## src/rtl/bch_encoder_if.sv

```systemverilog
`default_nettype none
// ============================================================================
// Module   : bch_encoder_if
// Brief    : Bit-serial valid/ready link carrying message bits in and
//            codeword bits out of the BCH(63,51) encoder.
// Revision : 1.0  initial release
// ============================================================================
interface bch_encoder_if;
    logic in_valid;
    logic in_data;
    logic in_ready;
    logic out_valid;
    logic out_data;
    logic out_ready;
    logic out_last;

    modport master (
        output in_valid, in_data, out_ready,
        input  in_ready, out_valid, out_data, out_last
    );

    modport slave (
        input  in_valid, in_data, out_ready,
        output in_ready, out_valid, out_data, out_last
    );
endinterface
`default_nettype wire

```

## src/rtl/bch_encoder.sv

```systemverilog
`default_nettype none
// ============================================================================
// Module   : bch_encoder
// Brief    : Systematic bit-serial BCH(63,51) encoder, MSB-first, appends
//            12 parity bits after the 51 pass-through message bits.
// Revision : 1.0  initial release
// ============================================================================
module bch_encoder #(
    parameter logic [12:0] GEN_POLY = 13'b1_0101_0011_1001,
    parameter int          K        = 51,
    parameter int          N        = 63
) (
    input  wire logic   clk,
    input  wire logic   rst,
    bch_encoder_if.slave bus
);

    localparam logic [0:0] ST_MSG    = 1'b0;
    localparam logic [0:0] ST_PARITY = 1'b1;

    localparam logic [5:0] c_msg_last = 6'(K - 1);
    localparam logic [5:0] c_par_last = 6'(N - K - 1);

    logic [0:0]  r_state;
    logic [0:0]  w_state_next;
    logic [11:0] r_lfsr;
    logic [5:0]  r_bit_cnt;
    logic        r_out_valid;
    logic        r_out_data;
    logic        r_out_last;

    logic        w_free;
    logic        w_in_ready;
    logic        w_msg_load;
    logic        w_par_load;
    logic        w_msg_end;
    logic        w_par_end;
    logic        w_fb;
    logic [11:0] w_lfsr_shift;

    assign w_free       = ~r_out_valid | bus.out_ready;
    assign w_fb         = bus.in_data ^ r_lfsr[11];
    assign w_lfsr_shift = {r_lfsr[10:0], 1'b0};

    // State register
    always_ff @(posedge clk) begin
        if (rst) begin
            r_state <= ST_MSG;
        end else begin
            r_state <= w_state_next;
        end
    end

    // Next-state logic
    always_comb begin
        w_state_next = r_state;
        case (r_state)
            ST_MSG:    if (w_msg_end) w_state_next = ST_PARITY;
            ST_PARITY: if (w_par_end) w_state_next = ST_MSG;
            default:   w_state_next = ST_MSG;
        endcase
    end

    // Output / load-strobe logic; in_ready is gated by rst so nothing is
    // accepted in the cycle that reset is being applied.
    always_comb begin
        w_in_ready = 1'b0;
        w_par_load = 1'b0;
        case (r_state)
            ST_MSG:    w_in_ready = w_free & ~rst;
            ST_PARITY: w_par_load = w_free;
            default:   w_in_ready = 1'b0;
        endcase
        w_msg_load = w_in_ready & bus.in_valid;
        w_msg_end  = w_msg_load & (r_bit_cnt == c_msg_last);
        w_par_end  = w_par_load & (r_bit_cnt == c_par_last);
    end

    // Datapath: output register, remainder LFSR and frame position
    always_ff @(posedge clk) begin
        if (rst) begin
            r_out_valid <= 1'b0;
            r_out_data  <= 1'b0;
            r_out_last  <= 1'b0;
            r_lfsr      <= '0;
            r_bit_cnt   <= '0;
        end else begin
            if (w_free) begin
                r_out_valid <= w_msg_load | w_par_load;
                r_out_last  <= w_par_end;
                if (w_msg_load) begin
                    r_out_data <= bus.in_data;
                end else if (w_par_load) begin
                    r_out_data <= r_lfsr[11];
                end
            end

            if (w_msg_load) begin
                r_lfsr    <= w_lfsr_shift ^ (w_fb ? GEN_POLY[11:0] : 12'h000);
                r_bit_cnt <= w_msg_end ? 6'd0 : r_bit_cnt + 6'd1;
            end else if (w_par_load) begin
                r_lfsr    <= w_par_end ? 12'h000 : w_lfsr_shift;
                r_bit_cnt <= w_par_end ? 6'd0 : r_bit_cnt + 6'd1;
            end
        end
    end

    assign bus.in_ready  = w_in_ready;
    assign bus.out_valid = r_out_valid;
    assign bus.out_data  = r_out_data;
    assign bus.out_last  = r_out_last;

endmodule
`default_nettype wire

```

## src/flat_wrapper.sv

```systemverilog
// flat-port wrapper written by rule: the top's interface ports become plain ports
module bch_encoder_flat 
#(
    parameter logic [12:0] GEN_POLY = 13'b1_0101_0011_1001,
    parameter int          K        = 51,
    parameter int          N        = 63
)
  (clk, rst, bus_in_valid, bus_in_data, bus_out_ready, bus_in_ready, bus_out_valid, bus_out_data, bus_out_last);
  bch_encoder_if bus_i ();
  input  wire logic clk;
  input  wire logic rst;
  input wire logic [$bits(bus_i.in_valid)-1:0] bus_in_valid;
  input wire logic [$bits(bus_i.in_data)-1:0] bus_in_data;
  input wire logic [$bits(bus_i.out_ready)-1:0] bus_out_ready;
  output wire logic [$bits(bus_i.in_ready)-1:0] bus_in_ready;
  output wire logic [$bits(bus_i.out_valid)-1:0] bus_out_valid;
  output wire logic [$bits(bus_i.out_data)-1:0] bus_out_data;
  output wire logic [$bits(bus_i.out_last)-1:0] bus_out_last;
  assign bus_i.in_valid = bus_in_valid;
  assign bus_i.in_data = bus_in_data;
  assign bus_i.out_ready = bus_out_ready;
  assign bus_in_ready = bus_i.in_ready;
  assign bus_out_valid = bus_i.out_valid;
  assign bus_out_data = bus_i.out_data;
  assign bus_out_last = bus_i.out_last;
  bch_encoder #(.GEN_POLY(GEN_POLY), .K(K), .N(N)) u_core (.clk(clk), .rst(rst), .bus(bus_i));
endmodule
```

## config.mk

```make
export PLATFORM = ihp-sg13g2
export DESIGN_NAME = bch_encoder_flat
export DESIGN_NICKNAME = d
export VERILOG_FILES = /design/src/rtl/bch_encoder_if.sv /design/src/rtl/bch_encoder.sv /design/src/flat_wrapper.sv
export SDC_FILE = /design/constraint.sdc
export NUM_CORES = 1
export LEC_CHECK = 0
export BUFFER_PORTS_ARGS = -buffer_cell sg13g2_buf_2
export CAP_MARGIN = 20
export CELL_PAD_IN_SITES_DETAIL_PLACEMENT = 0
export CELL_PAD_IN_SITES_GLOBAL_PLACEMENT = 1
export CORE_UTILIZATION = 51
export DETAILED_ROUTE_END_ITERATION = 10
export PLACE_DENSITY_LB_ADDON = 0.1
export SYNTH_ARGS = -nofsm -noshare
export SYNTH_HDL_FRONTEND = slang
export SYNTH_SLANG_ARGS = --single-unit
export TNS_END_PERCENT = 20
```

## constraint.sdc

```tcl
create_clock -name clk -period 1.6 [get_ports clk]
set_clock_uncertainty 0.05 [all_clocks]
set_input_delay 0.08 -clock clk [delete_from_list [all_inputs] [get_ports clk]]
set_output_delay 0.08 -clock clk [all_outputs]
set_load 0.03 [all_outputs]
```

### Word-level counts from Yosys, hierarchy flattened

Index checks and enable logic that the tools add are counted.
Widths: inputs -> output; s select.

| word-level totals | value |
|---|---|
| register bits | 22 |
| input bits | 5 |
| output and inout bits | 4 |
| logic and storage cells | 37 |

| cells by class | value |
|---|---|
| equal/unequal tests | 2 |
| add/subtract/negate cells | 1 |
| mux-type cells | 15 |
| reductions and logical operators | 2 |
| bitwise operators | 11 |

Operator list:

| operator | count |
|---|---|
| $mux 12 | 3 |
| $mux 6 | 4 |
| $xor 12x12->12 | 1 |
| $mux 11 | 1 |
| $add 6x1->6 const B | 1 |
| $eq 6x4->1 const B | 1 |
| $eq 6x6->1 const B | 1 |
| $mux 1 | 6 |
| $and 1x1->1 | 4 |
| $not 1->1 | 3 |
| $or 1x1->1 | 2 |
| $pmux 1 s2 | 1 |
| $reduce_and 2->1 | 1 |
| $reduce_bool 2->1 | 1 |
| $xor 1x1->1 | 1 |

### Depth between registers and ports, before layout

Gate-level depths: netlist (run 1).

| logic depth | value |
|---|---|
| depth in word-level cells | 8 |
| depth in mapped cells | 7 |
| mapped depth without buffers | 4 |

### Worst setup path after synthesis (run 1)

OpenSTA, ideal clock, no wires.

| timing | value |
|---|---|
| path type | register to register |
| from | register u_core.r_out_valid, in the netlist u_core.bus.out_valid |
| to | register u_core.r_lfsr[10] |
| setup time | 129 ps |
| data required time | 1,421 ps |
| buffers on the path | 2 |
| clock period less this slack | 1,092 ps |
| cell stages (with the launch flop) | 7 |
| arrival | 913 ps |
| path slack | 508 ps |
| cells stage by stage | dfrbpq_1 > buf_16 > nand2b_2 > nand4_1 > buf_4 > o21ai_1 > o21ai_1 |

| between the ends | value |
|---|---|
| longest elaborated chain between the ends | 7 |
| elaborated cells on any way between the ends | 11 |
| those cells by class | mux: 5; bitwise: 5; reduce/logical: 1 |

Ends and longest elaborated chain:

| item | RTL line | RTL |
|---|---|---|
| start: declaration | bch_encoder.sv:28 | `logic r_out_valid;` |
| start signal: assignment | bch_encoder.sv:89 | `r_out_valid <= w_msg_load \| w_par_load;` |
| $not 1->1 (*) | bch_encoder.sv:41 | `assign w_free = ~r_out_valid \| bus.out_ready;` |
| $or 1x1->1 (*) | bch_encoder.sv:41 |  |
| $mux 1 | bch_encoder.sv:69 | `case (r_state)` |
| $and 1x1->1 | bch_encoder.sv:76 | `w_par_end = w_par_load & (r_bit_cnt == c_par_last);` |
| $mux 12 | bch_encoder.sv:102 | `r_lfsr <= w_par_end ? 12'h000 : w_lfsr_shift;` |
| $mux 12 | bch_encoder.sv:101 | `end else if (w_par_load) begin` |
| $mux 12 | bch_encoder.sv:98 | `if (w_msg_load) begin` |
| end signal: assignment | bch_encoder.sv:99 | `r_lfsr <= w_lfsr_shift ^ (w_fb ? GEN_POLY[11:0] : 12'h000);` |
| end signal: assignment | bch_encoder.sv:102 |  |
| end: declaration | bch_encoder.sv:26 | `logic [11:0] r_lfsr;` |

Every way passes the cells marked *; elsewhere a longest branch is shown, timed or not. The select of a mux whose other input is x is not followed.
A chain may end at the register's enable or synchronous reset.

### Final worst setup path (run 1)

| timing | value |
|---|---|
| from | input port rst |
| to | register u_core.r_bit_cnt[5] |

| between the ends | value |
|---|---|
| longest elaborated chain between the ends | 7 |
| elaborated cells on any way between the ends | 8 |
| those cells by class | mux: 3; bitwise: 4; reduce/logical: 1 |

Ends and longest elaborated chain:

| item | RTL line | RTL |
|---|---|---|
| start: declaration | flat_wrapper.sv:11 | `input wire logic rst;` |
| $not 1->1 | bch_encoder.sv:70 | `ST_MSG: w_in_ready = w_free & ~rst;` |
| $and 1x1->1 | bch_encoder.sv:70 |  |
| $mux 1 | bch_encoder.sv:69 |  |
| $and 1x1->1 | bch_encoder.sv:74 | `w_msg_load = w_in_ready & bus.in_valid;` |
| $and 1x1->1 | bch_encoder.sv:75 | `w_msg_end = w_msg_load & (r_bit_cnt == c_msg_last);` |
| $mux 6 | bch_encoder.sv:100 | `r_bit_cnt <= w_msg_end ? 6'd0 : r_bit_cnt + 6'd1;` |
| $mux 6 | bch_encoder.sv:98 |  |
| end signal: assignment | bch_encoder.sv:100 |  |
| end signal: assignment | bch_encoder.sv:103 | `r_bit_cnt <= w_par_end ? 6'd0 : r_bit_cnt + 6'd1;` |
| end: declaration | bch_encoder.sv:27 | `logic [5:0] r_bit_cnt;` |

Parallel ways exist; a longest one is shown, timed or not.

==> impl_metrics.py, run 1 <==
metrics = {
    "clocking": {
        "cts_made_buffers": 5,
        "cts_hold_buf": 1,
        "cts_max_path_buffers": 2,
        "post_cts_resized": 0,
        "clk_pin_slew_ns": 0.06,
        "cts_tree": "done",
        "clkSinkCount": 22,
        "cts_max_level": 2,
        "clock-root-buffer": "buf_2",
        "clkLatencyLatePin_ns": 0.20,
        "cts_setup_buffers": 0,
    },
    "synthesis": {
        "syn_area_per_cell_um2": 15.43,
        "synth_cell_type_count": 30,
        "synth_compound_gate_area_share_pct": 23.19,
        "synthFlopType": "dfrbpq_1",
        "synthMuxAreaShare_pct": 0,
        "yosys_warnings": 1,
        "yosys.area_share.simple_pct": 17.71,
        "seq_area_frac_synth_pct": 46.56,
        "syn_inst": 150,
        "ys_ff_latch": 22,
        "synthXorXnorAreaFrac_pct": 1.254,
        "synth_comb_area_leader": "compound AO/OA/AOI/OAI gates",
        "synth_area_um2": 2315,
    },
    "drt": {
        "ant_nets": 0,
        "first_pass_iters": 4,
        "vias_per_cell": 5.777,
        "wire_per_inst_um": 20.02,
        "dr_total_vias": 1086,
        "drt-total-wl_mm": 3.763,
        "drt_iter0_markers": 73,
        "drcViolationCount": 0,
    },
    "power_and_ir_drop": {
        "finalPower_mw": 1.027,
        "powerDensity_nw_per_um2": 404.8,
        "peakVddDrop_v": 0.002849,
        "p_leak_nw": 115.7,
    },
    "sta": {
        "period_share_pct": 88.12,
        "finalSetupViolCount": 0,
        "hold-worst-slack_ns": 0.05798,
        "tightest_slew_ns": 0.4692,
        "final.setup.worst_slack_ns": 0.1901,
        "rsz0062_at_grt": "no",
        "slew_headroom_pct": 81.29,
        "drv_fanout": 0,
        "fin_tns_setup_ns": 0,
        "fmax_mhz": 709.2,
        "slew_violations": 0,
        "hold_viol": 0,
        "period_minus_slack_ns": 1.410,
    },
    "grt": {
        "grt_pass1_vias": 1162,
        "antenna_found_initial": 0,
        "grt_pass1_wl_mm": 6.408,
        "grt-ovfl-total": 0,
        "grt_max_degree": 9,
        "grt.total_usage_pct": 5.515,
    },
    "final_layout": {
        "area_delta_synth_final_pct": 9.640,
        "utilization_pct": 59.20,
        "antennaDiodeCount": 0,
        "final_cell_mix": "22 x dfrbpq_1, 22 x tiehi, 19 x inv_1, 19 x o21ai_1, 16 x a21oi_1",
        "nets": 193,
        "final_cell_area_um2": 2538,
        "layout-drive-gt1-share_pct": 9.043,
        "instances_no_fill": 188,
    },
    "worst_hold_path": {
        "holdCritStartpoint": "bus_in_data",
        "min_path_type": "input pin to register",
    },
    "floorplanning": {
        "nWellTaps": 0,
        "fp.dieW_um": 102.4,
        "rows": 17,
        "initial_core_util_pct": 54.00,
        "fp.dieArea_um2": 10480,
        "die_y_um": 102.4,
        "core-area_um2": 4287,
        "io_pins": 9,
    },
    "worst_setup_path": {
        "critPathMaxStageDelay_ns": 0.44,
        "cp.buffers_inverters": 2,
        "reg2reg_from": "u_core.r_state",
        "cp-startpoint": "rst",
        "path_max_fanout": 7,
        "setup.worst_path.end_class": "register",
        "slowest_stage": "a221oi_1",
        "cp.arrival_ns": 1.44,
        "cp.required_ns": 1.63,
        "worstSetupPathType": "input pin to register",
        "crit_chain": "dlygate4sd3_1, buf_2, nand2b_1, a221oi_1, nand3_1, a21oi_1",
        "path_delay_family": "compound AO/OA/AOI/OAI gates",
        "start_kind": "input pin",
    },
    "placement": {
        "preCtsSetupSlack_ns": 0.3460,
        "dpl.cell_count": 180,
        "gp_congestion": 0.4691,
        "place_area_um2": 2466,
        "port_buffers": 8,
        "dp_hpwl_mm": 2.899,
    },
    "run": {
        "drv_cap": 0,
    },
    "outcome": {
        "outcome": "completed",
    },
}
==> cell usage after synthesis (2+ instances only) <==
library cell / n / share of area [%]
dfrbpq_1: 22 / 47
o21ai_1: 19 / 7.4
inv_1: 17 / 4.0
a21oi_1: 16 / 6.3
nand2_1: 11 / 3.4
nor2_1: 9 / 2.8
a221oi_1: 8 / 5.0
nand3_1: 8 / 3.1
a22oi_1: 6 / 2.8
a21o_1: 3 / 1.6
buf_2: 3 / 1.2
buf_4: 3 / 1.9
nor2b_1: 3 / 1.2
and2_1: 2 / 0.78
buf_1: 2 / 0.63
nand4_1: 2 / 0.94
nor3_1: 2 / 0.78
xnor2_1: 2 / 1.3
==> registers in the layout (all words and copies together) (netlist names) <==
| register | cells |
|---|---|
| u_core.bus.out_data | 1 |
| u_core.bus.out_last | 1 |
| u_core.bus.out_valid | 1 |
| u_core.r_bit_cnt | 6 |
| u_core.r_lfsr | 12 |
| u_core.r_state | 1 |
==> final timing paths <==
path / end / slack, ns / cells after the start
setup reg to reg: u_core.r_bit_cnt[5] / 0.34 / 5
hold / removal: u_core.bus.out_data / 0.06 / 3
setup / recovery: u_core.r_bit_cnt[5] / 0.19 / 6
hold reg to reg: u_core.r_lfsr[6] / 0.26 / 2
==> final cells by class <==
class / count / area [um2]
tie cells: 22 / 159.7
fillers: 244 / 1749
inverters: 18 / 99.79
multi-input cells: 99 / 976.1
clock buffers: 5 / 45.36
repair buffers: 20 / 168.7
clock inverters: 2 / 10.89
flip-flops and latches: 22 / 1078
==> layer usage <==
layer	wire [um]	vias to the layer above	track usage, %
Metal1	-	590	-
Metal2	1961	475	14.07
Metal3	1690	21	8.702
Metal4	111	0	0
Metal5	0	-	0
==> cell families after synthesis <==
logic type / after synthesis
AO/OA/AOI/OAI: 52
XOR/XNOR: 2
buffers and inverters: 28
flip-flops: 22
other: 1
AND/OR/NAND/NOR: 45
==> tightest hold or removal path, delay by kind of cell <==
kind | cells | cell delay, ns
buffers and inverters | 1 | 0.06
AOI/OAI and AO/OA | 2 | 0.14
==> where the power goes <==
group | switching [mW] | total, mW | internal, mW
sequential | 0.00670 | 0.771 | 0.765
clock | 0.113 | 0.179 | 0.0661
combinational | 0.0515 | 0.0771 | 0.0256
total | 0.171 | 1.03 | 0.856
No activity file was read; power rests on OpenSTA's default activity.
==> inputs of run 2 (changes only) <==
Settings changed: CELL_PAD_IN_SITES_DETAIL_PLACEMENT 0 to 2, CELL_PAD_IN_SITES_GLOBAL_PLACEMENT 1 to 2, CORE_ASPECT_RATIO set to 0.8, CORE_UTILIZATION 51 to 42.
==> run 2 against run 1 <==
  * Final area rose by 0.79%
  * Critical path depth rose by 1
  * Global-route usage is 0.39 points higher
  * Hold slack improved by 0.017 ns
  * Critical endpoint is now u_core.r_lfsr[3]
  * Largest power group unchanged
==> impl_metrics.py, run 2 (same netlist as run 1, synthesis figures left out) <==
metrics = {
    "final_layout": {
        "layout-drive-gt1-share_pct": 9.091,
        "area_delta_synth_final_pct": 10.50,
        "fillCellCount": 373,
        "largest_reg_flops": 12,
        "multi_input_area_um2": 976.1,
        "nets": 192,
        "final_cell_mix": "22 x dfrbpq_1, 22 x tiehi, 19 x inv_1, 19 x o21ai_1, 16 x a21oi_1",
        "top_regs": "u_core.r_lfsr x12, u_core.r_bit_cnt x6",
        "seq_area_um2": 1078,
        "regMostFlops": "u_core.r_lfsr",
        "final_cell_area_um2": 2558,
        "antennaDiodeCount": 0,
    },
    "placement": {
        "place_area_um2": 2459,
        "gp_congestion": 0.4497,
        "port_buffers": 8,
        "dp_hpwl_mm": 3.649,
    },
    "sta": {
        "slew_headroom_pct": 81.02,
        "drv_fanout": 0,
        "fin_tns_setup_ns": 0,
        "finalSetupViolCount": 0,
        "rsz0062_at_grt": "no",
        "tightest_slew_ns": 0.4760,
        "slew_violations": 0,
        "hold_viol": 0,
        "fmax_mhz": 665.4,
        "period_minus_slack_ns": 1.503,
        "period_share_pct": 93.93,
    },
    "power_and_ir_drop": {
        "finalPower_mw": 1.105,
        "powerDensity_nw_per_um2": 431.8,
        "peakVddDrop_v": 0.003005,
        "p_leak_nw": 171.4,
    },
    "floorplanning": {
        "io_pins": 9,
        "core-area_um2": 5305,
        "initial_core_util_pct": 43.64,
        "fp.dieW_um": 118.0,
        "die_y_um": 101.4,
        "nWellTaps": 0,
        "fp.dieArea_um2": 11970,
        "rows": 17,
    },
    "grt": {
        "grt.total_usage_pct": 5.902,
        "antenna_found_initial": 0,
        "grt_pass1_vias": 1259,
        "grt_max_degree": 9,
        "grt_pass1_wl_mm": 7.869,
        "grt-ovfl-total": 0,
    },
    "worst_hold_path": {
        "min_path_type": "input pin to register",
        "min_path_cells": 3,
        "hold_end": "u_core.bus.out_data",
        "holdCritStartpoint": "bus_in_data",
    },
    "clocking": {
        "cts_max_level": 2,
        "cts_made_buffers": 5,
        "clkSinkCount": 22,
        "cts_tree": "done",
        "clkLatencyLatePin_ns": 0.19,
        "clk_pin_slew_ns": 0.04,
        "cts_max_path_buffers": 2,
        "clock-root-buffer": "buf_4",
        "cts_setup_buffers": 0,
    },
    "worst_setup_path": {
        "cp.required_ns": 1.60,
        "reg2reg_from": "u_core.r_bit_cnt[0]",
        "path_max_fanout": 7,
        "r2r_cells": 4,
        "worstSetupPathType": "input pin to register",
        "cp.arrival_ns": 1.50,
        "r2r_slack_ns": 0.31,
        "start_kind": "input pin",
        "r2r_end": "u_core.r_bit_cnt[3]",
        "setup.worst_path.end_class": "register",
        "cp-startpoint": "rst",
    },
    "drt": {
        "drt_iter0_markers": 52,
        "drcViolationCount": 0,
        "wl_metal2_mm": 2.552,
        "wl_metal4_um": 59,
        "ant_nets": 0,
        "dr_wl_metal3_mm": 2.155,
        "vias_per_cell": 6.176,
        "dr_total_vias": 1155,
        "drt-total-wl_mm": 4.767,
        "first_pass_iters": 4,
        "wire_per_inst_um": 25.49,
    },
    "outcome": {
        "outcome": "completed",
    },
    "run": {
        "drv_cap": 0,
    },
}
==> run 2: cell types whose count changed in the layout (fill, tap and decap cells not counted) <==
| cell | change |
|---|---|
| buf_2 | -5 |
| buf_4 | +5 |
| buf_1 | -1 |
==> run 2: what timing repair did <==
action                                  CTS  global route
endpoints found under the setup margin    0             0
hold buffers                              1             0
endpoints found under the hold margin     3             0
resized for setup                         0             0
==> run 2: final cells by class <==
cell class              count  share of cell area, %
multi-input cells          99                  38.16
repair buffers             19                  6.312
clock buffers               5                  2.837
inverters                  18                  3.901
clock inverters             2                 0.4255
tie cells                  22                  6.241
flip-flops and latches     22                  42.13
==> run 2: metal layers <==
layer | vias up | share of wire [%] | track usage, %
Metal5 | - | 0 | 0
Metal4 | 0 | 1.2 | 0
Metal3 | 15 | 45 | 9.226
Metal2 | 550 | 54 | 15.08
Metal1 | 590 | - | -
==> run 2: worst max path at each step <==
stage / to / slack (ns) / cells past startpoint
4_1_cts: u_core.r_bit_cnt[3] / 0.13 / 6
3_5_place_dp: u_core.r_bit_cnt[5] / 0.32 / 5
2_1_floorplan: u_core.r_lfsr[10] / 0.51 / 6
5_1_grt: u_core.r_bit_cnt[3] / 0.04 / 6
6_report: u_core.r_lfsr[3] / 0.1 / 7
3_3_place_gp: u_core.r_bit_cnt[5] / 0.40 / 4
==> run 2: worst max-delay path: stages <==
cell           delay, ns
dlygate4sd3_1       0.36
buf_2               0.11
nand2b_1            0.20
buf_1               0.19
nor4_2              0.31
a22oi_1             0.18
o21ai_1             0.08
==> run 2: metrics by stage <==
stage	util, %	hold WS, ns	setup WS, ns	cells
after global placement	46.34	0.1930	0.3958	179
final	48.22	0.07452	0.09715	187
after detailed placement	46.34	0.1950	0.3242	179
after global routing	48.22	0.06974	0.03516	187
after CTS	48.22	0.06099	0.1295	187
after floorplan	-	0.1719	0.5081	171
==> run 2: where the power goes <==
group          internal [mW]  switching (mW)
Clock                  0.119           0.127
Combinational         0.0253          0.0580
Sequential             0.769         0.00687
